==> src/rtl/ifetch_unit.sv <==
// Instruction fetch stage: owns the PC, requests words from instruction memory
// and holds one registered instruction for decode, with redirect and HLT handling.
module ifetch_unit #(
   parameter logic [15:0] RESET_PC = 16'h0000,
   parameter logic [3:0]  HLT_OP   = 4'hF
) (
   input  logic        clk,
   input  logic        rst,
   output logic        imem_req,
   output logic [15:0] imem_addr,
   input  logic        imem_rdy,
   input  logic [15:0] imem_rdata,
   output logic [15:0] instr,
   output logic [15:0] instr_pc,
   output logic        instr_vld,
   input  logic        id_stall,
   input  logic        redirect,
   input  logic [15:0] redirect_pc,
   output logic        halted
);

   typedef enum logic [1:0] {
      RUN      = 2'd0,
      HLT_PEND = 2'd1,
      HALTED   = 2'd2
   } state_t;

   state_t      state;
   state_t      state_nxt;
   logic [15:0] pc;
   logic [15:0] pc_nxt;
   logic [15:0] instr_nxt;
   logic [15:0] instr_pc_nxt;
   logic        vld_nxt;
   logic        halted_nxt;
   logic        xfer;
   logic        consume;
   logic        redir_ok;

   function automatic logic [15:0] pc_inc(input logic [15:0] p);
      return p + 16'd1;
   endfunction

   // rst gates the request so memory never sees a fetch while reset is held
   assign imem_req  = !rst && (state == RUN) && !redirect && (!instr_vld || !id_stall);
   assign imem_addr = pc;

   assign xfer     = imem_req && imem_rdy;
   assign consume  = instr_vld && !id_stall;
   assign redir_ok = redirect && (state != HALTED);

   always_comb begin
      state_nxt    = state;
      pc_nxt       = pc;
      instr_nxt    = instr;
      instr_pc_nxt = instr_pc;
      vld_nxt      = instr_vld;
      halted_nxt   = halted;
      if (redir_ok) begin
         // a HLT waiting in the output register is squashed along with any data
         vld_nxt   = 1'b0;
         pc_nxt    = redirect_pc;
         state_nxt = RUN;
      end else if (xfer) begin
         instr_nxt    = imem_rdata;
         instr_pc_nxt = pc;
         vld_nxt      = 1'b1;
         pc_nxt       = pc_inc(pc);
         if (imem_rdata[15:12] == HLT_OP) begin
            state_nxt = HLT_PEND;
         end
      end else if (consume) begin
         vld_nxt = 1'b0;
         if (state == HLT_PEND) begin
            halted_nxt = 1'b1;
            state_nxt  = HALTED;
         end
      end
   end

   always_ff @(posedge clk or posedge rst) begin
      if (rst) begin
         state     <= RUN;
         pc        <= RESET_PC;
         instr     <= 16'h0000;
         instr_pc  <= 16'h0000;
         instr_vld <= 1'b0;
         halted    <= 1'b0;
      end else begin
         state     <= state_nxt;
         pc        <= pc_nxt;
         instr     <= instr_nxt;
         instr_pc  <= instr_pc_nxt;
         instr_vld <= vld_nxt;
         halted    <= halted_nxt;
      end
   end

endmodule

==> config.mk <==
export PLATFORM = asap7
export DESIGN_NAME = ifetch_unit
export DESIGN_NICKNAME = d
export VERILOG_FILES = /design/src/rtl/ifetch_unit.sv
export SDC_FILE = /design/constraint.sdc
export NUM_CORES = 1
export LEC_CHECK = 0
export ABC_AREA = 1
export BUFFER_PORTS_ARGS = -buffer_cell BUFx2_ASAP7_75t_R
export CORE_UTILIZATION = 35
export CORNER = BC
export CTS_BUF_LIST = BUFx2_ASAP7_75t_R
export CTS_CLUSTER_DIAMETER = 25
export DETAILED_ROUTE_END_ITERATION = 12
export SYNTH_ARGS = -nofsm -noshare
export SYNTH_HDL_FRONTEND = slang
export SYNTH_SLANG_ARGS = --single-unit
==> constraint.sdc <==
# times in ps, capacitances in fF
create_clock -name clk -period 460 [get_ports clk]
set_input_delay 69 -clock clk [delete_from_list [all_inputs] [get_ports clk]]
set_output_delay 69 -clock clk [all_outputs]
set_load 5 [all_outputs]
Word level (Yosys, flattened, before mapping)
Cells that the tools add are included.

operators by class
  $add $sub $neg = 1
  multipliers = 0
  divide/modulo/power cells = 0
  magnitude comparators = 0
  equal/unequal tests = 4
  shift-type cells = 0
  muxes and demuxes = 10
  bitwise logic cells = 2
  reduce and logical (&&, ||, !) cells = 18

operators by type and width
  kind                                                                      number
  16-bit two-way mux                                                        2
  16-bit by 1-bit adder with 16-bit output (second input constant)          1
  2-bit two-way mux                                                         5
  1-bit logical AND                                                         6
  3-bit nonzero test                                                        2
  4-bit == test (second input constant)                                     1
  1-bit zero test                                                           4
  4-bit AND reduction                                                       1
  1-bit two-way mux                                                         3
  3-bit by 1-bit inequality test with 1-bit output (second input constant)  1
  3-bit AND reduction                                                       1
  2-bit by 1-bit == test with 1-bit output (second input constant)          1
  2-bit zero test                                                           1
  2-bit inequality test (second input constant)                             1
  1-bit inverter                                                            2
  2-bit AND reduction                                                       1
  2-bit nonzero test                                                        1
  1-bit logical OR                                                          1

word-level totals
  register bits = 52
  latch bits = 0
  bits in writable memories = 0
  memory bits (read-only) = 0
  input port bits = 37
  word-level logic and storage cells = 41
  memories kept = 0

Longest topological paths before layout
Gate-level depths: netlist of the first run.

  depth in word-level cells = 7
  gate-level depth with buffers = 8
  gate-level depth less buffers = 7

Worst setup path after synthesis of the first run
No wires, ideal clock.

  path kind = input -> output
  from = input rst
  to = output imem_req
  data arrival time = 181.7 ps
  path slack = 209.3 ps
  stages on the path = 4
  cell sequence = INVx3 > NAND2x2 > NOR3x2 > BUFx2

between the ends
  longest elaborated chain between the ends = 4

ends and longest elaborated chain
  element                          RTL line  RTL
  start: declaration               8         input logic rst,
  1-bit zero test (no line)        --
  1-bit logical AND (3 in series)  45        assign imem_req = !rst && (state == RUN) && !redirect && (!instr_vld || !id_stall);
  end: declaration                 9         output logic imem_req,

No other way between the ends.

Worst setup path after layout of the first run
  from = register state[0]
  to = register pc[0], in the netlist imem_addr[0]

between the ends
  longest elaborated chain between the ends = 6
  elaborated cells on any way between the ends = 9

ends and longest elaborated chain
  element                          RTL line  RTL
  start: declaration               28        state_t state;
  start signal: assignment         90        state <= state_nxt;
  2-bit zero test                  45
  1-bit logical AND (3 in series)  45
  1-bit logical AND                48        assign xfer = imem_req && imem_rdy;
  2-bit nonzero test (no line)     --
  end signal: assignment           91        pc <= pc_nxt;
  end: declaration                 30        logic [15:0] pc;

Parallel ways exist; a longest one is shown, timed or not.
A chain may end at the register's enable or synchronous reset.

==> results of run 1 <==
-- how the worst min path moves through the flow --
stage | from | to | slack (ps) | cells past startpoint
final | redirect_pc[0] | imem_addr[0] | 35 | 3
after CTS | redirect_pc[0] | imem_addr[0] | 33 | 3
after floorplan | imem_addr[13] | instr_pc[13] | 51 | 2
after global placement | halted | halted | 46 | 2
after detailed placement | halted | halted | 46 | 2
after global routing | redirect_pc[0] | imem_addr[0] | 31 | 3
-- state kept, by name, indices dropped and copies added (netlist names) --
signal / count
halted: 1
imem_addr: 16
instr: 16
instr_pc: 16
instr_vld: 1
state: 2
-- cells in the final DEF, fill, tap and decap left out, types with 3 or more instances in the layout --
master       count
AND2x2          13
AND3x1          17
AO21x1          37
AOI21x1         15
BUFx2           92
DFFASRHQNx1     52
INVx1           52
INVx2            6
NAND2x1         20
NAND2x2          3
NAND3x1          4
NOR2x1          31
OA21x2           5
OAI21x1         14
TIEHIx1         52
XOR2x2           7
-- power by group through the flow --
stage          Sequential [mW]  Combinational, mW  Clock [mW]
6_report                 0.187              0.187      0.0758
5_1_grt                  0.189              0.195      0.0825
4_1_cts                  0.187              0.189      0.0781
3_5_place_dp             0.191              0.188           0
3_3_place_gp             0.191              0.187           0
2_1_floorplan            0.189              0.141           0
-- routing by layer --
layer | share of wire | up-vias
M7 | 0 | -
M6 | 0 | 0
M5 | 0.060 | 0
M4 | 0.074 | 60
M3 | 0.48 | 158
M2 | 0.39 | 1582
M1 | - | 1158
-- critical path, cell delays in order (launching register included) --
cell and delay (ps):
DFFASRHQNx1 54, NAND2x1 20, NOR3x2 33, NAND2x2 71
XOR2x2 45, AOI21x1 9
-- area by class of cell --
| class | count | area (um^2) | area share |
|---|---|---|---|
| multi-input combinational | 178 | 18.14 | 0.3456 |
| tap | 80 | 2.333 | 0.04444 |
| sequential | 52 | 19.71 | 0.3756 |
| clock buffer | 5 | 0.3645 | 0.006944 |
| inverter | 59 | 2.712 | 0.05167 |
| tie | 52 | 2.274 | 0.04333 |
| timing repair buffer | 90 | 6.721 | 0.1281 |
| clock inverter | 3 | 0.2333 | 0.004444 |
-- logic make-up (layout without fill, tap and decap cells) --
group	Yosys count	in the layout	share of synthesized area
flops	52	52	0.4694
simple gates	96	96	0.2229
compound gates	74	74	0.1785
other cells	1	52	0.001042
xor+xnor	8	8	0.03056
buf+inv	72	157	0.09757
==> reports/metrics.cfg, run 1 <==
[status]
outcome = finished clean

[global_route]
m4_usage = 0.02154
grt_max_degree = 53
grt.busiest_layer = M2
grt_use_m3 = 0.1221
grt_use_m2 = 0.1367
grt-ovfl-total = 0
grt_pass1_wl_mm = 1.340
grt_pass1_vias = 2862
grt.total_usage = 0.06231

[drt]
drtPass1Iterations = 3
post_drt_wl_per_cell_um = 1.632
drt_iter0_drc = 61
drc = 0
m2_length_um = 327
drtAntennaViolNets = 0
route.m4.wl_um = 63
vias = 2958
routed-wl-m3_um = 404
viasPerCell = 5.699
routed_wl_um = 847

[cells_and_area]
fin_area_um2 = 52.49
stdcell_count = 519
nFillCells = 687
area_growth_pct = 25.00
diodes = 0
fin_nets = 475
drive_gt1_frac = 0.3144
post-route-util = 0.4455

[placement]
place_ws_ps = 180.2
place_hpwl_um = 648.4
place_congestion = 0.5369
dpl_cell_area_um2 = 51.89
port_buffers = 87
placed_cells = 511

[setup_path]
setup.worst_path.end_class = register
startpoint = state[0]
critPathRequiredTime_ps = 490
timing.rr.end = imem_addr[0]
start_kind = register
timing.rr.start = state[0]
critPathKind = register to register
crit_fanout = 42
arrival_ps = 287
rrSetupSlack_ps = 203
r2r_cells = 5
crit_path_end = imem_addr[0]

[logic_synthesis]
syn_avg_cell_area_um2 = 0.1386
synth_area_um2 = 41.99
ys.warnings.count = 1
netlist-cell-type-count = 29
ys_seq_elements = 52
synthCells = 303
yosysTopAreaCellShare = 0.4694
ys.flop_type = DFFASRHQNx1
synth.top_cells.by_area = DFFASRHQNx1 47%, AO21x1 7.7%, NOR2x1 6.5%, INVx1 5.4%, NAND2x1 4.2%
synth_common_cells = 52 x DFFASRHQNx1, 52 x INVx1, 37 x AO21x1
yosys.area.top_type = DFFASRHQNx1
yosysSeqAreaShare = 0.4694
async_reset_ff_frac = 1.000

[clocking]
cts_tree = built
cts_buffer_depth = 2
clock_latency_ps = 44
cts_buffers = 5
cts_setup_buffers = 0
post_cts_resized = 0
cts.sinks = 52
holdBufCountCts = 0
clkTransAtPathRegs_ps = 35
cts-root-buf = BUFx2
htreeDepth = 2

[pwr]
p_clk_frac = 0.169
power_frac_seq = 0.416
powerDensity_mw_per_mm2 = 8559
p_leak_nw = 23.04
p_comb_frac = 0.415
power_uw = 449.2
power.share.switching = 0.4225
intPower_uw = 259.4
peakVddDrop_mv = 3.297
power_switching_uw = 189.8

[sta]
tightest_slew_ps = 145.5
hold_ws_ps = 34.59
max_freq_ghz = 3.897
grt_setup_unrepaired = false
setup_violations = 0
slew_violations = 0
fin_crit_sh = 0.5578
worst_clock_skew_ps = 4.659
slew_headroom = 0.5452
worst_slack_ps = 203.4
final.min_clock_period_ps = 256.6
setup_tns_ps = 0
hold_viol = 0

[flow_run]
maxCapViolations = 0

[floorplan]
ios = 88
core_um2 = 117.8
rows = 40
die_w_um = 12.95
dieArea_um2 = 167.8
start_util = 0.3564
die_y_um = 12.95

[hold_path]
min_path_type = primary input to register

No activity file was read; power rests on OpenSTA's default activity.
==> run 2: changes to the inputs <==
==> constraint.sdc (replaced) <==
# times in ps, capacitances in fF
create_clock -name clk -period 250 [get_ports clk]
set_input_delay 37.5 -clock clk [delete_from_list [all_inputs] [get_ports clk]]
set_output_delay 37.5 -clock clk [all_outputs]
set_load 5 [all_outputs]
==> run 2 against run 1 <==
Core utilization increased by 0.35 points. Power is 85% higher. Clock power is 87% higher. Wire length increased by 1.4%. Highest routed layer unchanged. Critical path type is now register to primary output. Register-to-register slack worse by 160 ps. Worst hold slack worse by 25 ps. Final cell count rose by 0.96%.
==> reports/metrics.cfg, run 2 (synthesis results as in run 1) <==
[status]
outcome = finished clean

[clocking]
htreeDepth = 2
cts_buffers = 5
cts_tree = built
cts_buffer_depth = 2
cts.sinks = 52
clkTransAtPathRegs_ps = 37
clock_latency_ps = 45
cts_setup_buffers = 0
post_cts_resized = 0
cts-root-buf = BUFx2

[floorplan]
die_w_um = 12.95
ios = 88
start_util = 0.3564
core_um2 = 117.8
dieArea_um2 = 167.8
rows = 40
die_y_um = 12.95

[sta]
hold_viol = 0
slew_headroom = 0.6328
setup_violations = 0
max_freq_ghz = 4.399
grt_setup_unrepaired = false
slew_violations = 0
final.min_clock_period_ps = 227.3
setup_tns_ps = 0
fin_crit_sh = 0.9092
tightest_slew_ps = 117.5
hold_ws_ps = 9.572
worst_clock_skew_ps = 5.268

[pwr]
powerDensity_mw_per_mm2 = 15720
p_leak_nw = 23.51
peakVddDrop_mv = 6.486
power_uw = 831.3

[global_route]
grt_max_degree = 53
grt-ovfl-total = 0
grt_pass1_wl_mm = 1.356
grt_pass1_vias = 2850
grt.total_usage = 0.06369

[drt]
route.m4.wl_um = 65
drtPass1Iterations = 4
m2_length_um = 344
viasPerCell = 5.679
drtAntennaViolNets = 0
routed_wl_um = 859
drc = 0
post_drt_wl_per_cell_um = 1.639
vias = 2976
routed-wl-m3_um = 391
drt_iter0_drc = 46

[cells_and_area]
fin_nets = 480
diodes = 0
nFillCells = 668
drive_gt1_frac = 0.3221
fin_area_um2 = 52.90
area_growth_pct = 25.97
final_common_cell = BUFx2
final_cell_mix = 94 x BUFx2, 52 x INVx1, 52 x DFFASRHQNx1, 52 x TIEHIx1, 37 x AO21x1

[placement]
place_congestion = 0.5494
place_hpwl_um = 654.6
dpl_cell_area_um2 = 52.15
port_buffers = 87

[setup_path]
critPathRequiredTime_ps = 213
arrival_ps = 190
setup.worst_path.end_class = primary output
crit_fanout = 18
critPathKind = register to primary output
start_kind = register

[flow_run]
maxCapViolations = 0

[hold_path]
min_path_type = primary input to register

-- run 2: changes by cell type in the layout (fill, tap and decap cells not counted) --
cell / before / now
BUFx2: 92 / 94
BUFx6f: 0 / 2
INVx5: 0 / 1
BUFx10: 1 / 0
INVx4: 2 / 0
INVx3: 2 / 3
BUFx3: 2 / 4
-- run 2: final timing paths --
| kind | start | endpoint | slack, ps | depth (start not counted) |
|---|---|---|---|---|
| worst max-delay path | state[0] | imem_req | 23 | 4 |
| max in group asynchronous | rst | instr[15] | 191 | 3 |
| worst min-delay path | imem_rdata[10] | instr[10] | 10 | 3 |
| min in group asynchronous | rst | imem_addr[7] | 27 | 3 |
| worst max register to register | state[0] | imem_addr[0] | 45 | 6 |
| worst min register to register | halted | halted | 48 | 2 |
-- run 2: where the power goes --
part | internal [mW] | leakage (nW) | switching, mW | total, mW
logic | 0.130 | 17.3 | 0.215 | 0.345
clock network | 0.0352 | 0.381 | 0.107 | 0.142
registers | 0.313 | 5.87 | 0.0309 | 0.344
-- run 2: stage by stage --
step                utilization  instances  setup slack [ps]
floorplan                     -        354             50.59
global placement         0.4427        514             60.52
detailed placement       0.4427        514             58.39
CTS                      0.4478        522             20.97
global route             0.4490        524             12.58
finish                   0.4490        524             22.69
-- run 2: critical path: stages, from the launching register on --
cell         delay, ps
DFFASRHQNx1         53
NAND2x1             19
NOR3x2              17
BUFx3               27
BUFx2               26
-- run 2: layout make-up --
class                      instances  area (um^2)  area share
tap                               80        2.333     0.04410
sequential                        52        19.71      0.3727
clock buffer                       5       0.3645    0.006891
tie                               52        2.274     0.04300
inverter                          59        2.712     0.05127
timing repair buffer              95        7.130      0.1348
clock inverter                     3       0.2333    0.004410
multi-input combinational        178        18.14      0.3429
-- run 2: repair_timing --
item / in CTS / in global routing
setup endpoints to repair: 0 / 0
endpoints found under the hold margin: 0 / 2
hold buffers: 0 / 2
-- run 2: metal layers --
metal	GRT usage	part of all wire	vias up
M7	0	0	-
M6	0	0	0
M5	0.03139	0.068	0
M4	0.02130	0.076	62
M3	0.1175	0.46	154
M2	0.1456	0.40	1593
M1	-	-	1167
==> run 3: changes to the inputs <==
--- a/config.mk
+++ b/config.mk
@@ -7,11 +7,13 @@
 export LEC_CHECK = 0
 export ABC_AREA = 1
 export BUFFER_PORTS_ARGS = -buffer_cell BUFx2_ASAP7_75t_R
+export CORE_ASPECT_RATIO = 1.4
 export CORE_UTILIZATION = 35
 export CORNER = BC
 export CTS_BUF_LIST = BUFx2_ASAP7_75t_R
 export CTS_CLUSTER_DIAMETER = 25
 export DETAILED_ROUTE_END_ITERATION = 12
+export PLACE_DENSITY = 0.62
 export SYNTH_ARGS = -nofsm -noshare
 export SYNTH_HDL_FRONTEND = slang
 export SYNTH_SLANG_ARGS = --single-unit
==> run 3 against run 2 <==
Wire length up 4.0%. Sequential share of layout area decreased by 0.15 points. Sequential cell count unchanged. Final area grew 0.41%. Setup slack worse by 0.93 ps. Final cell count up 2.5%. Core utilization increased by 0.69 points. Count of clock-buffer cells in the layout unchanged. Fmax decreased by 0.41%. Critical path depth unchanged. Clock skew down 0.44 ps. Via count grew 0.67%. Critical path type unchanged. Largest power group unchanged.
==> reports/metrics.cfg, run 3 (synthesis results as in run 1) <==
[sta]
setup_violations = 0
hold_viol = 0
hold_ws_ps = 5.050
final.min_clock_period_ps = 228.2
max_freq_ghz = 4.381
slew_violations = 0
slew_headroom = 0.5793
fin_crit_sh = 0.9130
worst_clock_skew_ps = 4.830
tightest_slew_ps = 134.6
setup_tns_ps = 0
grt_setup_unrepaired = false

[drt]
drtAntennaViolNets = 0
drt_iter0_drc = 62
post_drt_wl_per_cell_um = 1.663
viasPerCell = 5.579
vias = 2996
drtPass1Iterations = 4
drc = 0
routed_wl_um = 893

[placement]
port_buffers = 87
dpl_cell_area_um2 = 52.53
place_hpwl_um = 680.4
place_congestion = 0.5187

[setup_path]
arrival_ps = 191
cp_slowest_cell = DFFASRHQNx1
crit_family = buffers and inverters
start_kind = register
startpoint = state[0]
setup.worst_path.end_class = primary output
crit_path_max_incr_delay_ps = 53
timing.rr.start = state[0]
critPathKind = register to primary output
crit_fanout = 18
crit_chain = NAND2x1 > NOR3x2 > BUFx3 > BUFx2
worst-path-buf-inv = 2
critPathRequiredTime_ps = 213

[floorplan]
dieArea_um2 = 168.4
start_util = 0.3604
core_um2 = 116.5
die_y_um = 14.96
die_w_um = 11.26
rows = 47
ios = 88

[pwr]
power.share.switching = 0.4225
power_frac_seq = 0.419
p_clk_frac = 0.162
power_switching_uw = 347.2
peakVddDrop_mv = 3.602
p_comb_frac = 0.419
intPower_uw = 474.6
p_leak_nw = 23.28
powerDensity_mw_per_mm2 = 15470

[clocking]
holdBufCountCts = 0
post_cts_resized = 0
cts_buffers = 5
htreeDepth = 2
cts_buffer_depth = 2
cts_setup_buffers = 0
clkTransAtPathRegs_ps = 35
cts.sinks = 52
cts-root-buf = BUFx2
clock_latency_ps = 44
cts_tree = built

[cells_and_area]
final_cell_mix = 93 x BUFx2, 52 x INVx1, 52 x DFFASRHQNx1, 52 x TIEHIx1, 37 x AO21x1
final_common_cell = BUFx2
area_growth_pct = 26.49
drive_gt1_frac = 0.3205
fin_area_um2 = 53.11
diodes = 0
fin_nets = 480

[hold_path]
min-delay-start = redirect_pc[3]
min_path_type = primary input to register

[global_route]
grt_pass1_vias = 3049
grt_pass1_wl_mm = 1.458
grt.total_usage = 0.06761
grt-ovfl-total = 0
grt_max_degree = 53

[status]
outcome = finished clean

[flow_run]
maxCapViolations = 0

-- run 3: cell types whose count changed in the layout (fill, tap and decap cells not counted), sizes merged --
cell,delta
INV,-1
-- run 3: worst paths after layout --
path                                end  slack [ps]  cells after the start
hold reg to reg               instr[11]          48                      2
min in group asynchronous   instr_pc[8]          25                      3
setup reg to reg           imem_addr[6]          43                      7
hold / removal             imem_addr[3]           5                      3
setup / recovery               imem_req          22                      4
max in group asynchronous      instr[4]         186                      3
-- run 3: routing by layer --
layer / track usage / wire, um / vias up / share of wire
M4: 0.02063 / 77 / 56 / 0.086
M2: 0.1273 / 290 / 1615 / 0.32
M7: 0 / 0 / - / 0
M1: - / - / 1166 / -
M6: 0 / 0 / 0 / 0
M5: 0.03259 / 58 / 0 / 0.065
M3: 0.1474 / 466 / 159 / 0.52
-- run 3: worst register-to-register path: cells and delay by family (launching register included) --
kind,cells,stage delay (ps)
AOI/OAI and AO/OA,2,32
buffers and inverters,2,62
DFF,1,53
and+or+nand+nor,3,49
-- run 3: metrics by stage --
step           std cells  setup WS [ps]  power, mW  utilization
2_1_floorplan        354          50.59     0.6088            -
3_3_place_gp         529          52.35     0.6975       0.4509
3_5_place_dp         529          48.78     0.6991       0.4509
4_1_cts              536          19.09     0.8310       0.4553
5_1_grt              537          11.82     0.8540       0.4559
6_report             537          21.76     0.8218       0.4559
-- run 3: area by class of cell --
class                      count  area, um^2
sequential                    52       19.71
tie                           52       2.274
inverter                      59       2.712
timing repair buffer          95       7.028
clock buffer                   5      0.3645
fill                         680       63.38
multi-input combinational    178       18.14
tap                           94       2.741
clock inverter                 2      0.1458
-- run 3: power by group through the flow --
stage	Clock, mW	Sequential (mW)	Combinational (mW)
2_1_floorplan	0	0.349	0.260
3_3_place_gp	0	0.352	0.345
3_5_place_dp	0	0.353	0.347
4_1_cts	0.138	0.345	0.348
5_1_grt	0.145	0.347	0.361
6_report	0.133	0.344	0.345
